`config.mk`:
```
export PLATFORM = asap7
export DESIGN_NAME = enigma_rotor_engine
export DESIGN_NICKNAME = d
export VERILOG_FILES = /design/src/rtl/enigma_rotor_engine.sv
export SDC_FILE = /design/constraint.sdc
export NUM_CORES = 1
export LEC_CHECK = 0
export BUFFER_PORTS_ARGS = -buffer_cell BUFx2_ASAP7_75t_R
export CORE_ASPECT_RATIO = 1.5
export CORE_MARGIN = 1.2
export CORE_UTILIZATION = 40
export CORNER = TC
export CTS_CLUSTER_DIAMETER = 40
export DETAILED_ROUTE_END_ITERATION = 6
export PLACE_DENSITY = 0.62
export RECOVER_POWER = 25
export REMOVE_ABC_BUFFERS = 1
export SETUP_SLACK_MARGIN = 20.0
export SYNTH_ARGS = -nofsm -noshare
export SYNTH_HDL_FRONTEND = slang
export SYNTH_SLANG_ARGS = --single-unit
```
`constraint.sdc`:
```
# times in ps, capacitances in fF
create_clock -name clk -period 1290 [get_ports clk]
set_input_delay 0 -clock clk [delete_from_list [all_inputs] [get_ports clk]]
set_output_delay 0 -clock clk [all_outputs]
set_load 1 [all_outputs]
```
`src/rtl/enigma_rotor_engine.sv`:
```
// -----------------------------------------------------------------------------
// enigma_rotor_engine
//
// Clocked N-rotor, 2^W-symbol Enigma-style substitution cipher with a
// valid/ready stream interface and a 1-deep registered output buffer.
// Each accepted symbol first steps the rotors, then passes forward through
// the rotors, through a complementing reflector, and back. Because the
// reflector is a fixed-point-free involution, encryption and decryption are
// the same operation from the same starting positions, and a symbol never
// maps to itself.
//
// Parameters:
//   W    symbol width in bits (alphabet size 2^W), W >= 2
//   N    number of rotors, N >= 2
//   KEY  packed per-rotor keys, K_i = KEY[i*W +: W]
//
// Ports:
//   clk        rising-edge clock
//   rst_n      asynchronous active-low reset
//   load       load rotor positions from load_pos (wins over in_valid)
//   load_pos   new rotor positions, rotor i at [i*W +: W]
//   in_valid   in_sym is valid
//   in_ready   a symbol is accepted this cycle if in_valid is high
//   in_sym     plaintext or ciphertext symbol
//   out_valid  out_sym holds a result
//   out_ready  downstream accepts out_sym
//   out_sym    transformed symbol
//   pos        current rotor positions, same packing as load_pos
//
// Build option:
//   ENIGMA_DOUBLE_STEP_EN  when defined, middle rotors reproduce the
//                          historical double-step anomaly; otherwise the
//                          rotors step like a plain odometer.
// -----------------------------------------------------------------------------
module enigma_rotor_engine #(
  parameter int               W   = 4,
  parameter int               N   = 3,
  parameter logic [W*N-1:0]   KEY = 12'h9C5
) (
  input  logic           clk,
  input  logic           rst_n,
  input  logic           load,
  input  logic [N*W-1:0] load_pos,
  input  logic           in_valid,
  output logic           in_ready,
  input  logic [W-1:0]   in_sym,
  output logic           out_valid,
  input  logic           out_ready,
  output logic [W-1:0]   out_sym,
  output logic [N*W-1:0] pos
);

  // Every rotor turns over its neighbour when it sits at all ones.
  localparam logic [W-1:0] NOTCH = '1;

  // Next rotor positions, evaluated entirely on the pre-step positions.
  function automatic logic [N*W-1:0] step_rotors(input logic [N*W-1:0] p);
    logic [N-2:0]   at_notch;
    logic [N-1:0]   steps;
    logic [N*W-1:0] r;
    for (int i = 0; i < N - 1; i++) begin
      at_notch[i] = (p[i*W +: W] == NOTCH);
    end
    steps[0] = 1'b1;
    for (int i = 1; i < N; i++) begin
`ifdef ENIGMA_DOUBLE_STEP_EN
      steps[i] = at_notch[i-1];
`else
      // Odometer: rotor i turns only when every faster rotor is at notch.
      steps[i] = steps[i-1] && at_notch[i-1];
`endif
    end
`ifdef ENIGMA_DOUBLE_STEP_EN
    // A middle rotor sitting at its own notch drags itself along with the
    // next rotor; the last rotor has no pawl of its own and never does.
    for (int i = 1; i < N - 1; i++) begin
      steps[i] = steps[i] | at_notch[i];
    end
`endif
    for (int i = 0; i < N; i++) begin
      r[i*W +: W] = p[i*W +: W] + {{(W-1){1'b0}}, steps[i]};
    end
    return r;
  endfunction

  // Forward pass, reflector (bitwise complement), reverse pass. The reverse
  // pass undoes each rotor's forward stage, so the whole path is an
  // involution for fixed positions.
  function automatic logic [W-1:0] transform(input logic [W-1:0]   sym,
                                             input logic [N*W-1:0] p);
    // NOTE: functions and always_comb use blocking '=' so each statement sees
    // the value produced by the previous one; registers use '<=' only.
    logic [W-1:0] s;
    s = sym;
    for (int i = 0; i < N; i++) begin
      s = (s + p[i*W +: W]) ^ KEY[i*W +: W];
    end
    s = ~s;
    for (int i = N - 1; i >= 0; i--) begin
      s = (s ^ KEY[i*W +: W]) - p[i*W +: W];
    end
    return s;
  endfunction

  logic           out_valid_q;
  logic [W-1:0]   out_sym_q;
  logic [N*W-1:0] pos_q;

  logic           accept;
  logic [N*W-1:0] pos_d;
  logic [W-1:0]   out_sym_d;

  // Load blocks acceptance; otherwise accept whenever the buffer is empty or
  // being drained this same cycle (no bubble at full throughput).
  assign in_ready = !load && (!out_valid_q || out_ready);
  assign accept   = in_valid && in_ready;

  always_comb begin
    // NOTE: every always_comb output gets an unconditional assignment first,
    // so no path leaves it unassigned and no latch is inferred.
    pos_d     = step_rotors(pos_q);
    out_sym_d = transform(in_sym, pos_d);
  end

  always_ff @(posedge clk or negedge rst_n) begin
    if (!rst_n) begin
      out_valid_q <= 1'b0;
      out_sym_q   <= '0;
      pos_q       <= '0;
    end else if (load) begin
      // Output buffer is left untouched while positions are loaded.
      pos_q <= load_pos;
    end else if (accept) begin
      pos_q       <= pos_d;
      out_valid_q <= 1'b1;
      out_sym_q   <= out_sym_d;
    end else if (out_ready) begin
      out_valid_q <= 1'b0;
    end
  end

  assign out_valid = out_valid_q;
  assign out_sym   = out_sym_q;
  assign pos       = pos_q;

endmodule

```
==> impl_metrics.prom, run 1 <==
# TYPE chip_impl_metric gauge
chip_impl_info{name="outcome",value="completed"} 1
chip_impl_metric{name="synthesis.yosys.warnings",unit=""} 1
chip_impl_metric{name="ys_ff_latch",unit=""} 17
chip_impl_metric{name="drtPass1Iterations",unit=""} 2
chip_impl_metric{name="clk_pin_slew",unit="ps"} 32
chip_impl_metric{name="route.vias.total",unit=""} 1694
chip_impl_metric{name="asyncSetResetFlopFracSynth",unit="%"} 100
chip_impl_metric{name="dp.final_hpwl",unit="um"} 364
chip_impl_info{name="crit_type",value="reg2reg"} 1
chip_impl_metric{name="postRouteAntennaNets",unit=""} 0
chip_impl_metric{name="m3WireLength",unit="um"} 269
chip_impl_metric{name="grt_pass1_wl",unit="um"} 774
chip_impl_metric{name="layout.nets",unit=""} 268
chip_impl_metric{name="gpl.final_weighted_congestion",unit=""} 0.484
chip_impl_metric{name="m2_length",unit="um"} 151
chip_impl_metric{name="post_cts_resized",unit=""} 0
chip_impl_metric{name="timing.slew.headroom",unit="%"} 63.5
chip_impl_metric{name="final_layout_setup_total_negative_slack",unit="ps"} 0
chip_impl_metric{name="clockBufferDepth",unit=""} 2
chip_impl_metric{name="cap_violations",unit=""} 0
chip_impl_metric{name="post-place-ws",unit="ps"} 571
chip_impl_metric{name="synthToLayoutAreaGrowth",unit="%"} 33.2
chip_impl_metric{name="grt_pass1_vias",unit=""} 1760
chip_impl_metric{name="wire_per_inst",unit="um"} 1.56
chip_impl_metric{name="crit_path_setup_slack_layout",unit="ps"} 567
chip_impl_metric{name="floorplan.die.width",unit="um"} 8.32
chip_impl_metric{name="number_of_clock_buffers_inserted_by_tritoncts",unit=""} 3
chip_impl_metric{name="cts.repair_timing.setup_buffer_count",unit=""} 0
chip_impl_info{name="tritoncts",value="done"} 1
chip_impl_info{name="element_type_at_the_critical_path_end",value="flop"} 1
chip_impl_metric{name="report.final.setup_viol",unit=""} 0
chip_impl_metric{name="routed-wl-m4",unit="um"} 36
chip_impl_metric{name="die_height",unit="um"} 11.3
chip_impl_metric{name="static-leakage-power",unit="nW"} 16.7
chip_impl_info{name="rsz0062_at_grt",value="false"} 1
chip_impl_info{name="most-common-layout-cells",value="BUFx2, INVx1, AO21x1"} 1
chip_impl_metric{name="hold_violations",unit=""} 0
chip_impl_metric{name="vdd_drop_max",unit="mV"} 3.06
chip_impl_metric{name="htreeDepth",unit=""} 1
chip_impl_metric{name="synthesis.area",unit="um^2"} 21.1
chip_impl_metric{name="via_per_inst",unit=""} 5.65
chip_impl_metric{name="dr.first_iter.drc_count",unit=""} 25
chip_impl_metric{name="worst_skew_pair.late_latency",unit="ps"} 46
chip_impl_metric{name="cp_data_required_time",unit="ps"} 1323
chip_impl_metric{name="place.port_buffers",unit=""} 38
chip_impl_metric{name="synth.yosys.seq_area_share",unit="%"} 30.6
chip_impl_metric{name="finalMaxSlewViolations",unit=""} 0
chip_impl_metric{name="numClockSinks",unit=""} 17
chip_impl_info{name="cp-start-kind",value="flop"} 1
chip_impl_metric{name="grt.total_usage",unit="%"} 6.42
chip_impl_metric{name="worstPathMaxFanout",unit=""} 10
chip_impl_info{name="mostFrequentLayoutCell",value="BUFx2"} 1
chip_impl_metric{name="synthCells",unit=""} 159
chip_impl_metric{name="cts.hold.buffers_added",unit=""} 25
chip_impl_metric{name="syn-mean-instance-area",unit="um^2"} 0.132
chip_impl_metric{name="timing.final.crit_period",unit="ps"} 723
chip_impl_metric{name="detailed_route_drc_error_count",unit=""} 0
chip_impl_metric{name="pin_slew_with_the_least_headroom_to_its_limit",unit="ps"} 117
chip_impl_info{name="synth_top_flop_cell",value="DFFASRHQNx1"} 1
chip_impl_metric{name="finClkSkew",unit="ps"} 4.05
chip_impl_metric{name="fmaxAchievable",unit="GHz"} 1.38
chip_impl_info{name="holdCritPathClass",value="in2reg"} 1
chip_impl_metric{name="die-area",unit="um^2"} 93.9
chip_impl_metric{name="core_area",unit="um^2"} 50.4
chip_impl_metric{name="grt_start_max_net_pins",unit=""} 20
chip_impl_metric{name="core.rowCount",unit=""} 32
chip_impl_metric{name="yosys.cell_types.count",unit=""} 28
chip_impl_metric{name="antenna-diode-count",unit=""} 0
chip_impl_metric{name="number_of_top_level_pins",unit=""} 39
chip_impl_metric{name="cellPowerDensity",unit="mW/mm^2"} 4250
chip_impl_metric{name="layout_worst_path_cycle_share",unit="%"} 56.0
chip_impl_metric{name="detail_route.wirelength",unit="um"} 468
chip_impl_metric{name="drive_above_1_share",unit="%"} 41.1
chip_impl_metric{name="initial_core_util",unit="%"} 41.8
chip_impl_metric{name="critPathArrivalTime",unit="ps"} 756
chip_impl_info{name="cts_root_buf",value="BUFx2"} 1
chip_impl_metric{name="remaining_global_route_overflow",unit=""} 0
## layer usage
layer | global-route usage, % | vias up | part of all wire, %
M7 | 0 | - | 0
M6 | 0 | 0 | 0
M5 | 1.32 | 0 | 2.1
M4 | 2.14 | 21 | 7.7
M3 | 15.1 | 94 | 57
M2 | 12.2 | 941 | 32
M1 | - | 638 | -
## logic make-up after synthesis
logic type	synth area share, %
DFF	30.6
buffers and inverters	9.83
xor gates and xnor gates	11.5
adders and majority gates	9.70
and+or+nand+nor	13.4
other	0.208
AOI/OAI and AO/OA	24.8
## final timing paths
kind                       slack [ps]    endpoint         from  depth (start not counted)
setup / recovery                  567  out_sym[3]       pos[0]                         14
hold / removal                      2      pos[3]  load_pos[3]                          4
setup reg to reg                  567  out_sym[3]       pos[0]                         14
hold reg to reg                    70  out_sym[1]   out_sym[1]                          2
max in group asynchronous        1263      pos[2]        rst_n                          4
min in group asynchronous           3      pos[9]        rst_n                          4
## registers in the layout (all words and copies together) (netlist names)
register and count:
out_sym 4, pos 12, out_valid 1
## per-stage QoR
step	power (mW)	hold slack (ps)	instances	cell area (um^2)	utilization, %
after detailed placement	0.107	13.8	271	25.8	51.2
after global placement	0.106	13.4	271	25.8	51.2
after floorplan	0.0957	-21.2	169	21.2	-
after CTS	0.120	1.17	300	28.1	55.7
final	0.119	2.27	300	28.1	55.7
after global routing	0.125	0.803	300	28.1	55.7
## synthesized netlist by cell type (2+ instances only)
master | number | area, um^2
AND2x2 | 5 | 0.437
AND3x1 | 3 | 0.262
AO211x2 | 2 | 0.467
AO21x1 | 22 | 1.92
AO22x1 | 5 | 0.656
AO32x1 | 7 | 0.816
BUFx2 | 4 | 0.292
BUFx6f | 2 | 0.292
DFFASRHQNx1 | 17 | 6.44
FAx1 | 10 | 2.04
INVx1 | 34 | 1.49
NAND3x1 | 2 | 0.321
NOR2x1 | 8 | 0.700
OA21x2 | 5 | 0.510
OAI21x1 | 3 | 0.350
OR3x1 | 5 | 0.437
OR4x1 | 2 | 0.204
XNOR2x2 | 11 | 1.76
XOR2x2 | 3 | 0.481
## area by class of cell
cell class	instances	area, um^2
Fill cell	287	22.3
Clock buffer	4	0.423
Multi-Input combinational cell	101	12.5
Tie cell	17	0.744
Timing Repair Buffer	63	4.59
Sequential cell	17	6.44
Tap cell	64	1.87
Inverter	34	1.49
## power by group
part | switching, mW | total [mW] | leakage (nW) | internal (mW)
clock | 0.00539 | 0.0110 | 0.512 | 0.00564
combinational | 0.0408 | 0.0883 | 13.2 | 0.0475
sequential | 0.00277 | 0.0199 | 2.98 | 0.0171
total | 0.0490 | 0.119 | 16.7 | 0.0702
## worst max-delay path, stage by stage (launching register included)
cell	delay (ps)
DFFASRHQNx1	92
OR4x1	77
NOR2x1	33
XNOR2x2	47
FAx1	98
FAx1	101
OA21x2	33
XNOR2x2	30
FAx1	39
INVx1	18
FAx1	27
XNOR2x2	42
XNOR2x2	31
AO21x1	19
AO31x2	21
Power figures use the tool's default switching activity.
==> run 2, diff against run 1 <==
--- a/config.mk
+++ b/config.mk
@@ -5,6 +5,7 @@
 export SDC_FILE = /design/constraint.sdc
 export NUM_CORES = 1
 export LEC_CHECK = 0
+export ABC_AREA = 1
 export BUFFER_PORTS_ARGS = -buffer_cell BUFx2_ASAP7_75t_R
 export CORE_ASPECT_RATIO = 1.5
 export CORE_MARGIN = 1.2
@@ -12,7 +13,7 @@
 export CORNER = TC
 export CTS_CLUSTER_DIAMETER = 40
 export DETAILED_ROUTE_END_ITERATION = 6
-export PLACE_DENSITY = 0.62
+export PLACE_DENSITY = 0.61
 export RECOVER_POWER = 25
 export REMOVE_ABC_BUFFERS = 1
 export SETUP_SLACK_MARGIN = 20.0
==> constraint.sdc (replaced) <==
# times in ps, capacitances in fF
create_clock -name clk -period 670 [get_ports clk]
set_input_delay 0 -clock clk [delete_from_list [all_inputs] [get_ports clk]]
set_output_delay 0 -clock clk [all_outputs]
set_load 1 [all_outputs]
==> run 2 against run 1 <==
Against the previous run:
- clock-buffer cell count unchanged
- non-clock buffer count increased by 13
- largest cell class unchanged
- sequential cell count unchanged
- largest power group unchanged
- highest routed layer unchanged
==> impl_metrics.prom, run 2 <==
# TYPE chip_impl_metric gauge
chip_impl_info{name="outcome",value="completed"} 1
chip_impl_metric{name="grt_pass1_vias",unit=""} 1722
chip_impl_metric{name="grt.total_usage",unit="%"} 5.99
chip_impl_info{name="critical_path_cell_by_cell",value="XOR2x2 -> FAx1 -> INVx1 -> FAx1 -> INVx1 -> FAx1 -> XOR2x2 -> OR3x1 -> NAND2x1 -> FAx1 -> INVx1 -> FAx1 -> XNOR2x2 -> XOR2x2 -> INVx2 -> NAND3x1 -> NAND2x1 -> AOI21x1"} 1
chip_impl_metric{name="report.final.setup_viol",unit=""} 0
chip_impl_info{name="holdCritPathClass",value="in2async"} 1
chip_impl_info{name="cp-start-kind",value="flop"} 1
chip_impl_metric{name="syn-mean-instance-area",unit="um^2"} 0.129
chip_impl_metric{name="htreeDepth",unit=""} 1
chip_impl_metric{name="synthToLayoutAreaGrowth",unit="%"} 38.1
chip_impl_metric{name="die-area",unit="um^2"} 97.2
chip_impl_metric{name="clockBufferDepth",unit=""} 2
chip_impl_metric{name="dr.first_iter.drc_count",unit=""} 28
chip_impl_metric{name="finalMaxSlewViolations",unit=""} 0
chip_impl_metric{name="vdd_drop_max",unit="mV"} 2.79
chip_impl_metric{name="numClockSinks",unit=""} 17
chip_impl_metric{name="detailed_route_drc_error_count",unit=""} 0
chip_impl_metric{name="postRouteAntennaNets",unit=""} 0
chip_impl_metric{name="floorplan.die.width",unit="um"} 8.46
chip_impl_info{name="mostFrequentLayoutCell",value="BUFx2"} 1
chip_impl_metric{name="layout.nets",unit=""} 295
chip_impl_metric{name="antenna-diode-count",unit=""} 0
chip_impl_metric{name="synthesis.area",unit="um^2"} 22.0
chip_impl_metric{name="synth_largest_type_area_fraction",unit="%"} 29.3
chip_impl_info{name="synth_top_flop_cell",value="DFFASRHQNx1"} 1
chip_impl_metric{name="ys_ff_latch",unit=""} 17
chip_impl_metric{name="fmaxAchievable",unit="GHz"} 1.60
chip_impl_metric{name="number_of_top_level_pins",unit=""} 39
chip_impl_info{name="element_type_at_the_critical_path_end",value="flop"} 1
chip_impl_metric{name="remaining_global_route_overflow",unit=""} 0
chip_impl_info{name="cp_slowest_cell",value="DFFASRHQNx1"} 1
chip_impl_metric{name="cap_violations",unit=""} 0
chip_impl_metric{name="drive_above_1_share",unit="%"} 44.9
chip_impl_metric{name="final_layout_setup_total_negative_slack",unit="ps"} 0
chip_impl_metric{name="crit_path_setup_slack_layout",unit="ps"} 45.5
chip_impl_metric{name="asyncSetResetFlopFracSynth",unit="%"} 100
chip_impl_metric{name="crit_path_max_incr_delay",unit="ps"} 87
chip_impl_metric{name="synthXorXnorAreaFrac",unit="%"} 10.9
chip_impl_metric{name="timing.slew.headroom",unit="%"} 73.1
chip_impl_metric{name="clk_pin_slew",unit="ps"} 34
chip_impl_metric{name="core_area",unit="um^2"} 53.4
chip_impl_metric{name="globalRoutem4Util",unit="%"} 2.07
chip_impl_info{name="rsz0062_at_grt",value="true"} 1
chip_impl_info{name="synth.most_common_cell",value="INVx1"} 1
chip_impl_metric{name="synth_compound_area_share",unit="%"} 17.6
chip_impl_metric{name="grt_pass1_wl",unit="um"} 747
chip_impl_metric{name="area.sequential",unit="um^2"} 6.44
chip_impl_metric{name="hold_violations",unit=""} 0
chip_impl_metric{name="gpl.final_weighted_congestion",unit=""} 0.494
chip_impl_metric{name="synth_fa_ha_area_share",unit="%"} 9.27
chip_impl_metric{name="timing.final.crit_period",unit="ps"} 625
chip_impl_metric{name="finClkSkew",unit="ps"} 4.27
chip_impl_info{name="most-common-layout-cells",value="BUFx2, INVx1, DFFASRHQNx1, TIEHIx1"} 1
chip_impl_metric{name="layout.filler_cells",unit=""} 312
chip_impl_metric{name="wire_per_inst",unit="um"} 1.36
chip_impl_metric{name="instances_no_fill",unit=""} 329
chip_impl_metric{name="layout_worst_path_cycle_share",unit="%"} 93.2
chip_impl_metric{name="drtPass1Iterations",unit=""} 2
chip_impl_metric{name="place.port_buffers",unit=""} 38
chip_impl_metric{name="synth.yosys.seq_area_share",unit="%"} 29.3
chip_impl_info{name="synth_top_cells_by_area",value="DFFASRHQNx1, XOR2x2, FAx1"} 1
chip_impl_metric{name="post-place-ws",unit="ps"} 17.2
chip_impl_metric{name="multi_input_area",unit="um^2"} 13.4
chip_impl_metric{name="m3_usage",unit="%"} 13.3
chip_impl_info{name="cts_root_buf",value="BUFx2"} 1
chip_impl_metric{name="detail_route.wirelength",unit="um"} 447
chip_impl_metric{name="static-leakage-power",unit="nW"} 18.7
chip_impl_metric{name="largest_register_ffs",unit=""} 12
chip_impl_metric{name="synthCells",unit=""} 171
chip_impl_metric{name="finish.utilization",unit="%"} 57.0
chip_impl_metric{name="worstPathMaxFanout",unit=""} 5
chip_impl_metric{name="grt_util_m2",unit="%"} 11.5
chip_impl_metric{name="initial_core_util",unit="%"} 41.2
chip_impl_info{name="largest_family_of_logic_cells_by_synthesized_area",value="simple AND/OR/NAND/NOR gates"} 1
chip_impl_metric{name="cellPowerDensity",unit="mW/mm^2"} 8770
chip_impl_metric{name="number_of_clock_buffers_inserted_by_tritoncts",unit=""} 3
chip_impl_info{name="most_used_routing_layer",value="M3"} 1
chip_impl_metric{name="yosys.cell_types.count",unit=""} 24
chip_impl_metric{name="pin_slew_with_the_least_headroom_to_its_limit",unit="ps"} 86.0
chip_impl_info{name="crit_type",value="reg2reg"} 1
chip_impl_info{name="tritoncts",value="done"} 1
chip_impl_metric{name="critPathArrivalTime",unit="ps"} 657
chip_impl_metric{name="route.vias.total",unit=""} 1706
chip_impl_metric{name="cp_data_required_time",unit="ps"} 702
chip_impl_info{name="crit_family",value="adder cells"} 1
chip_impl_metric{name="core.rowCount",unit=""} 33
chip_impl_metric{name="dp.final_hpwl",unit="um"} 354
chip_impl_info{name="synth_top_area_cell",value="DFFASRHQNx1"} 1
chip_impl_metric{name="via_per_inst",unit=""} 5.19
chip_impl_metric{name="worst_skew_pair.late_latency",unit="ps"} 47
chip_impl_metric{name="placed_cells_incl_taps",unit=""} 289
chip_impl_info{name="ys_top_cells_by_count",value="INVx1, DFFASRHQNx1, NOR2x1, XOR2x2"} 1
chip_impl_info{name="critical-path-top-cell-by-count",value="FAx1"} 1
chip_impl_metric{name="grt_start_max_net_pins",unit=""} 18
chip_impl_metric{name="cp.buffers_inverters",unit=""} 4
chip_impl_metric{name="synth-simple-area-share",unit="%"} 23.0
chip_impl_metric{name="synthesis.yosys.warnings",unit=""} 1
chip_impl_metric{name="die_height",unit="um"} 11.5
[run 2: final timing paths]
check	start	end	slack, ps	cells after the start
hold / removal	rst_n	out_sym[3]	1	4
hold reg to reg	out_sym[3]	out_sym[3]	69	3
max in group asynchronous	rst_n	pos[2]	643	4
min in group clk	load_pos[0]	pos[0]	1	4
setup reg to reg	pos[0]	out_sym[3]	45	18
setup / recovery	pos[0]	out_sym[3]	45	18
[run 2: tightest hold or removal path, cell delays in order]
cell   delay [ps]
BUFx2          13
BUFx2          16
BUFx2          16
BUFx2          42
[run 2: logic make-up after synthesis]
kind of cell,after synthesis
compound gates,34
xor+xnor,15
fa+ha+maj,10
buf+inv,46
flops,17
other cells,1
simple gates,48
[run 2: report_power, final]
part           internal, mW  switching, mW  leakage, nW
logic                 0.108          0.104         15.5
clock network       0.00610         0.0104        0.273
registers            0.0337        0.00415         3.01
[run 2: final cells by class]
| cell class | instances | share of cell area, % |
|---|---|---|
| clock buffer | 4 | 0.958 |
| inverter | 42 | 6.32 |
| multi-input combinational | 107 | 44.0 |
| sequential | 17 | 21.2 |
| tap | 66 | 6.32 |
| tie | 17 | 2.44 |
| timing repair buffer | 76 | 18.8 |
[run 2: routing by layer]
layer	routed length (um)	vias up
M1	-	679
M2	159	951
M3	242	54
M4	26	22
M5	18	0
M6	0	0
M7	0	-
[run 2: what timing repair did]
| action | 4_1_cts | 5_1_grt |
|---|---|---|
| cloned | 0 | 0 |
| gates resized for setup | 0 | 4 |
| setup buffers | 1 | 9 |
| hold buffers | 26 | 0 |
| pin swaps | 0 | 21 |
| endpoints found under the setup margin | 1 | 1 |
| hold endpoints to repair | 33 | 0 |
[run 2: per-stage QoR]
stage / power [mW] / instance area (um^2) / hold WS [ps]
finish: 0.267 / 30.4 / 1.27
global route: 0.280 / 30.4 / 0.427
CTS: 0.245 / 29.6 / 0.914
detailed placement: 0.226 / 27.3 / 13.5
global placement: 0.223 / 27.3 / 13.7
floorplan: 0.200 / 22.4 / -21.2
==> run 3, diff against run 2 <==
--- a/config.mk
+++ b/config.mk
@@ -5,7 +5,6 @@
 export SDC_FILE = /design/constraint.sdc
 export NUM_CORES = 1
 export LEC_CHECK = 0
-export ABC_AREA = 1
 export BUFFER_PORTS_ARGS = -buffer_cell BUFx2_ASAP7_75t_R
 export CORE_ASPECT_RATIO = 1.5
 export CORE_MARGIN = 1.2
@@ -13,7 +12,7 @@
 export CORNER = TC
 export CTS_CLUSTER_DIAMETER = 40
 export DETAILED_ROUTE_END_ITERATION = 6
-export PLACE_DENSITY = 0.61
+export PLACE_DENSITY = 0.62
 export RECOVER_POWER = 25
 export REMOVE_ABC_BUFFERS = 1
 export SETUP_SLACK_MARGIN = 20.0
==> run 3 against run 2 <==
Against the previous run:
- largest power group unchanged
- first-iteration DRC count down 25%
- sequential power up 1%
- clock power up 28%
- via count down 1.7%
- total power down 11%
- global-route usage up 0.48 points
- utilization down 0.089 points
- largest cell class unchanged
- die area down 3.4%
- sequential share of layout area up 1.3 points
- clock skew down 0.77 ps
- setup slack better by 3.0 ps
- final area down 5.8%
==> impl_metrics.prom, run 3 (synthesis gave the netlist of run 1 again) <==
# TYPE chip_impl_metric gauge
chip_impl_metric{name="gpl.final_weighted_congestion",unit=""} 0.485
chip_impl_metric{name="number_of_top_level_pins",unit=""} 39
chip_impl_info{name="mostFrequentLayoutCell",value="BUFx2"} 1
chip_impl_info{name="holdCritPathClass",value="in2reg"} 1
chip_impl_info{name="outcome",value="completed"} 1
chip_impl_metric{name="pin_slew_with_the_least_headroom_to_its_limit",unit="ps"} 82.2
chip_impl_metric{name="worst_skew_pair.late_latency",unit="ps"} 46
chip_impl_metric{name="drive_above_1_share",unit="%"} 42.8
chip_impl_metric{name="grt_pass1_vias",unit=""} 1686
chip_impl_metric{name="finalMaxSlewViolations",unit=""} 0
chip_impl_metric{name="drtPass1Iterations",unit=""} 2
chip_impl_metric{name="grt_pass1_wl",unit="um"} 761
chip_impl_metric{name="finClkSkew",unit="ps"} 3.51
chip_impl_metric{name="initial_core_util",unit="%"} 41.8
chip_impl_metric{name="cellPowerDensity",unit="mW/mm^2"} 8250
chip_impl_metric{name="m3WireLength",unit="um"} 273
chip_impl_metric{name="post_cts_resized",unit=""} 0
chip_impl_metric{name="via_per_inst",unit=""} 5.46
chip_impl_metric{name="vdd_drop_max",unit="mV"} 5.33
chip_impl_metric{name="htreeDepth",unit=""} 1
chip_impl_metric{name="antenna-diode-count",unit=""} 0
chip_impl_metric{name="wire_per_inst",unit="um"} 1.54
chip_impl_metric{name="die-area",unit="um^2"} 93.9
chip_impl_metric{name="synthToLayoutAreaGrowth",unit="%"} 36.1
chip_impl_metric{name="number_of_clock_buffers_inserted_by_tritoncts",unit=""} 3
chip_impl_metric{name="report.final.setup_viol",unit=""} 0
chip_impl_metric{name="timing.final.crit_period",unit="ps"} 622
chip_impl_metric{name="grt.total_usage",unit="%"} 6.47
chip_impl_metric{name="layout.nets",unit=""} 275
chip_impl_info{name="cts_root_buf",value="BUFx2"} 1
chip_impl_metric{name="worstPathMaxFanout",unit=""} 7
chip_impl_metric{name="remaining_global_route_overflow",unit=""} 0
chip_impl_info{name="rsz0062_at_grt",value="false"} 1
chip_impl_metric{name="largest_register_ffs",unit=""} 12
chip_impl_metric{name="m2_length",unit="um"} 159
chip_impl_metric{name="clockBufferDepth",unit=""} 2
chip_impl_metric{name="cap_violations",unit=""} 0
chip_impl_metric{name="layout.filler_cells",unit=""} 300
chip_impl_metric{name="core_area",unit="um^2"} 50.4
chip_impl_metric{name="timing.slew.headroom",unit="%"} 74.3
chip_impl_info{name="tritoncts",value="done"} 1
chip_impl_metric{name="clk_pin_slew",unit="ps"} 32
chip_impl_info{name="top_signal_layer_used",value="M5"} 1
chip_impl_metric{name="fin_total_pwr",unit="mW"} 0.236
chip_impl_metric{name="critPathArrivalTime",unit="ps"} 653
chip_impl_metric{name="postRouteAntennaNets",unit=""} 0
chip_impl_metric{name="route.vias.total",unit=""} 1677
chip_impl_info{name="element_type_at_the_critical_path_end",value="flop"} 1
chip_impl_metric{name="detailed_route_drc_error_count",unit=""} 0
chip_impl_metric{name="grt_start_max_net_pins",unit=""} 20
chip_impl_metric{name="detail_route.wirelength",unit="um"} 474
chip_impl_metric{name="place.port_buffers",unit=""} 38
chip_impl_metric{name="fmaxAchievable",unit="GHz"} 1.61
chip_impl_info{name="most-common-layout-cells",value="BUFx2, INVx1, AO21x1"} 1
chip_impl_metric{name="layout_worst_path_cycle_share",unit="%"} 92.8
chip_impl_metric{name="core.rowCount",unit=""} 32
chip_impl_metric{name="static-leakage-power",unit="nW"} 17.6
chip_impl_metric{name="dr.first_iter.drc_count",unit=""} 21
chip_impl_metric{name="hold_violations",unit=""} 0
chip_impl_metric{name="numClockSinks",unit=""} 17
chip_impl_metric{name="routed-wl-m4",unit="um"} 32
chip_impl_metric{name="floorplan.die.width",unit="um"} 8.32
chip_impl_info{name="crit_type",value="reg2reg"} 1
chip_impl_metric{name="dp.final_hpwl",unit="um"} 371
chip_impl_metric{name="cp_data_required_time",unit="ps"} 701
chip_impl_metric{name="regToRegSetupSlack",unit="ps"} 48
chip_impl_info{name="cp-start-kind",value="flop"} 1
chip_impl_metric{name="die_height",unit="um"} 11.3
chip_impl_metric{name="holdWs",unit="ps"} 2.05
[run 3: cell count changes in the layout (fill, tap and decap cells not counted), sizes merged, moves of 4 or more]
cell	previous run	this run
AO221	8	0
OR3	1	5
XOR2	14	3
NOR2	16	8
AND2	9	5
INV	42	34
BUF	80	74
AO32	3	7
AO21	10	22
XNOR2	1	12
AOI21	5	1
NAND2	11	1
AO22	0	5
[run 3: report_power, final]
group	internal (mW)	total [mW]	switching, mW	leakage (nW)
clock	0.0109	0.0212	0.0103	0.512
combinational	0.0965	0.177	0.0806	14.1
sequential	0.0330	0.0382	0.00517	2.98
total	0.140	0.236	0.0960	17.6
[run 3: final cells by class]
type,count,area (um^2),share of cell area [%]
Inverter,34,1.49,5.19
Tie cell,17,0.744,2.59
Multi-Input combinational cell,101,12.5,43.6
Sequential cell,17,6.44,22.5
Tap cell,64,1.87,6.51
Timing Repair Buffer,70,5.21,18.2
Clock buffer,4,0.423,1.48
[run 3: critical path, cell delays in order, from the launching register on]
cell	delay, ps
DFFASRHQNx1	86
OR4x1	56
BUFx3	26
BUFx3	23
OR3x1	37
XNOR2x2	39
FAx1	59
XNOR2x2	42
XNOR2x2	38
FAx1	38
INVx1	18
FAx1	27
XNOR2x2	41
XNOR2x2	31
AO21x1	19
AO31x2	21
[run 3: repair_timing]
item / 4_1_cts / 5_1_grt
hold buffers: 24 / 1
endpoints found under the setup margin: 1 / 1
pin swaps: 1 / 2
hold endpoints to repair: 33 / 1
setup buffers: 1 / 4
[run 3: through the flow]
stage	area (um^2)	worst slack (ps)	util (%)	std cells	setup TNS (ps)
finish	28.7	48.4	56.9	307	0
global route	28.7	24.0	56.9	307	0
CTS	28.2	25.6	56.0	302	0
detailed placement	26.0	27.8	51.6	273	0
global placement	26.0	49.5	51.6	273	0
floorplan	21.2	-5.29	-	169	-5.29
[run 3: per-layer routing]
layer / vias up / GRT usage [%]
M1: 652 / -
M2: 920 / 12.7
M3: 83 / 15.1
M4: 22 / 1.78
M5: 0 / 1.41
M6: 0 / 0
M7: - / 0
[run 3: worst paths after layout]
check | startpoint | to | depth (start not counted)
worst max-delay path | pos[0] | out_sym[3] | 15
worst min-delay path | load_pos[4] | pos[4] | 4
worst max register to register | pos[0] | out_sym[3] | 15
worst min register to register | out_sym[2] | out_sym[2] | 2
max in group asynchronous | rst_n | out_sym[0] | 4
min in group asynchronous | rst_n | pos[9] | 4
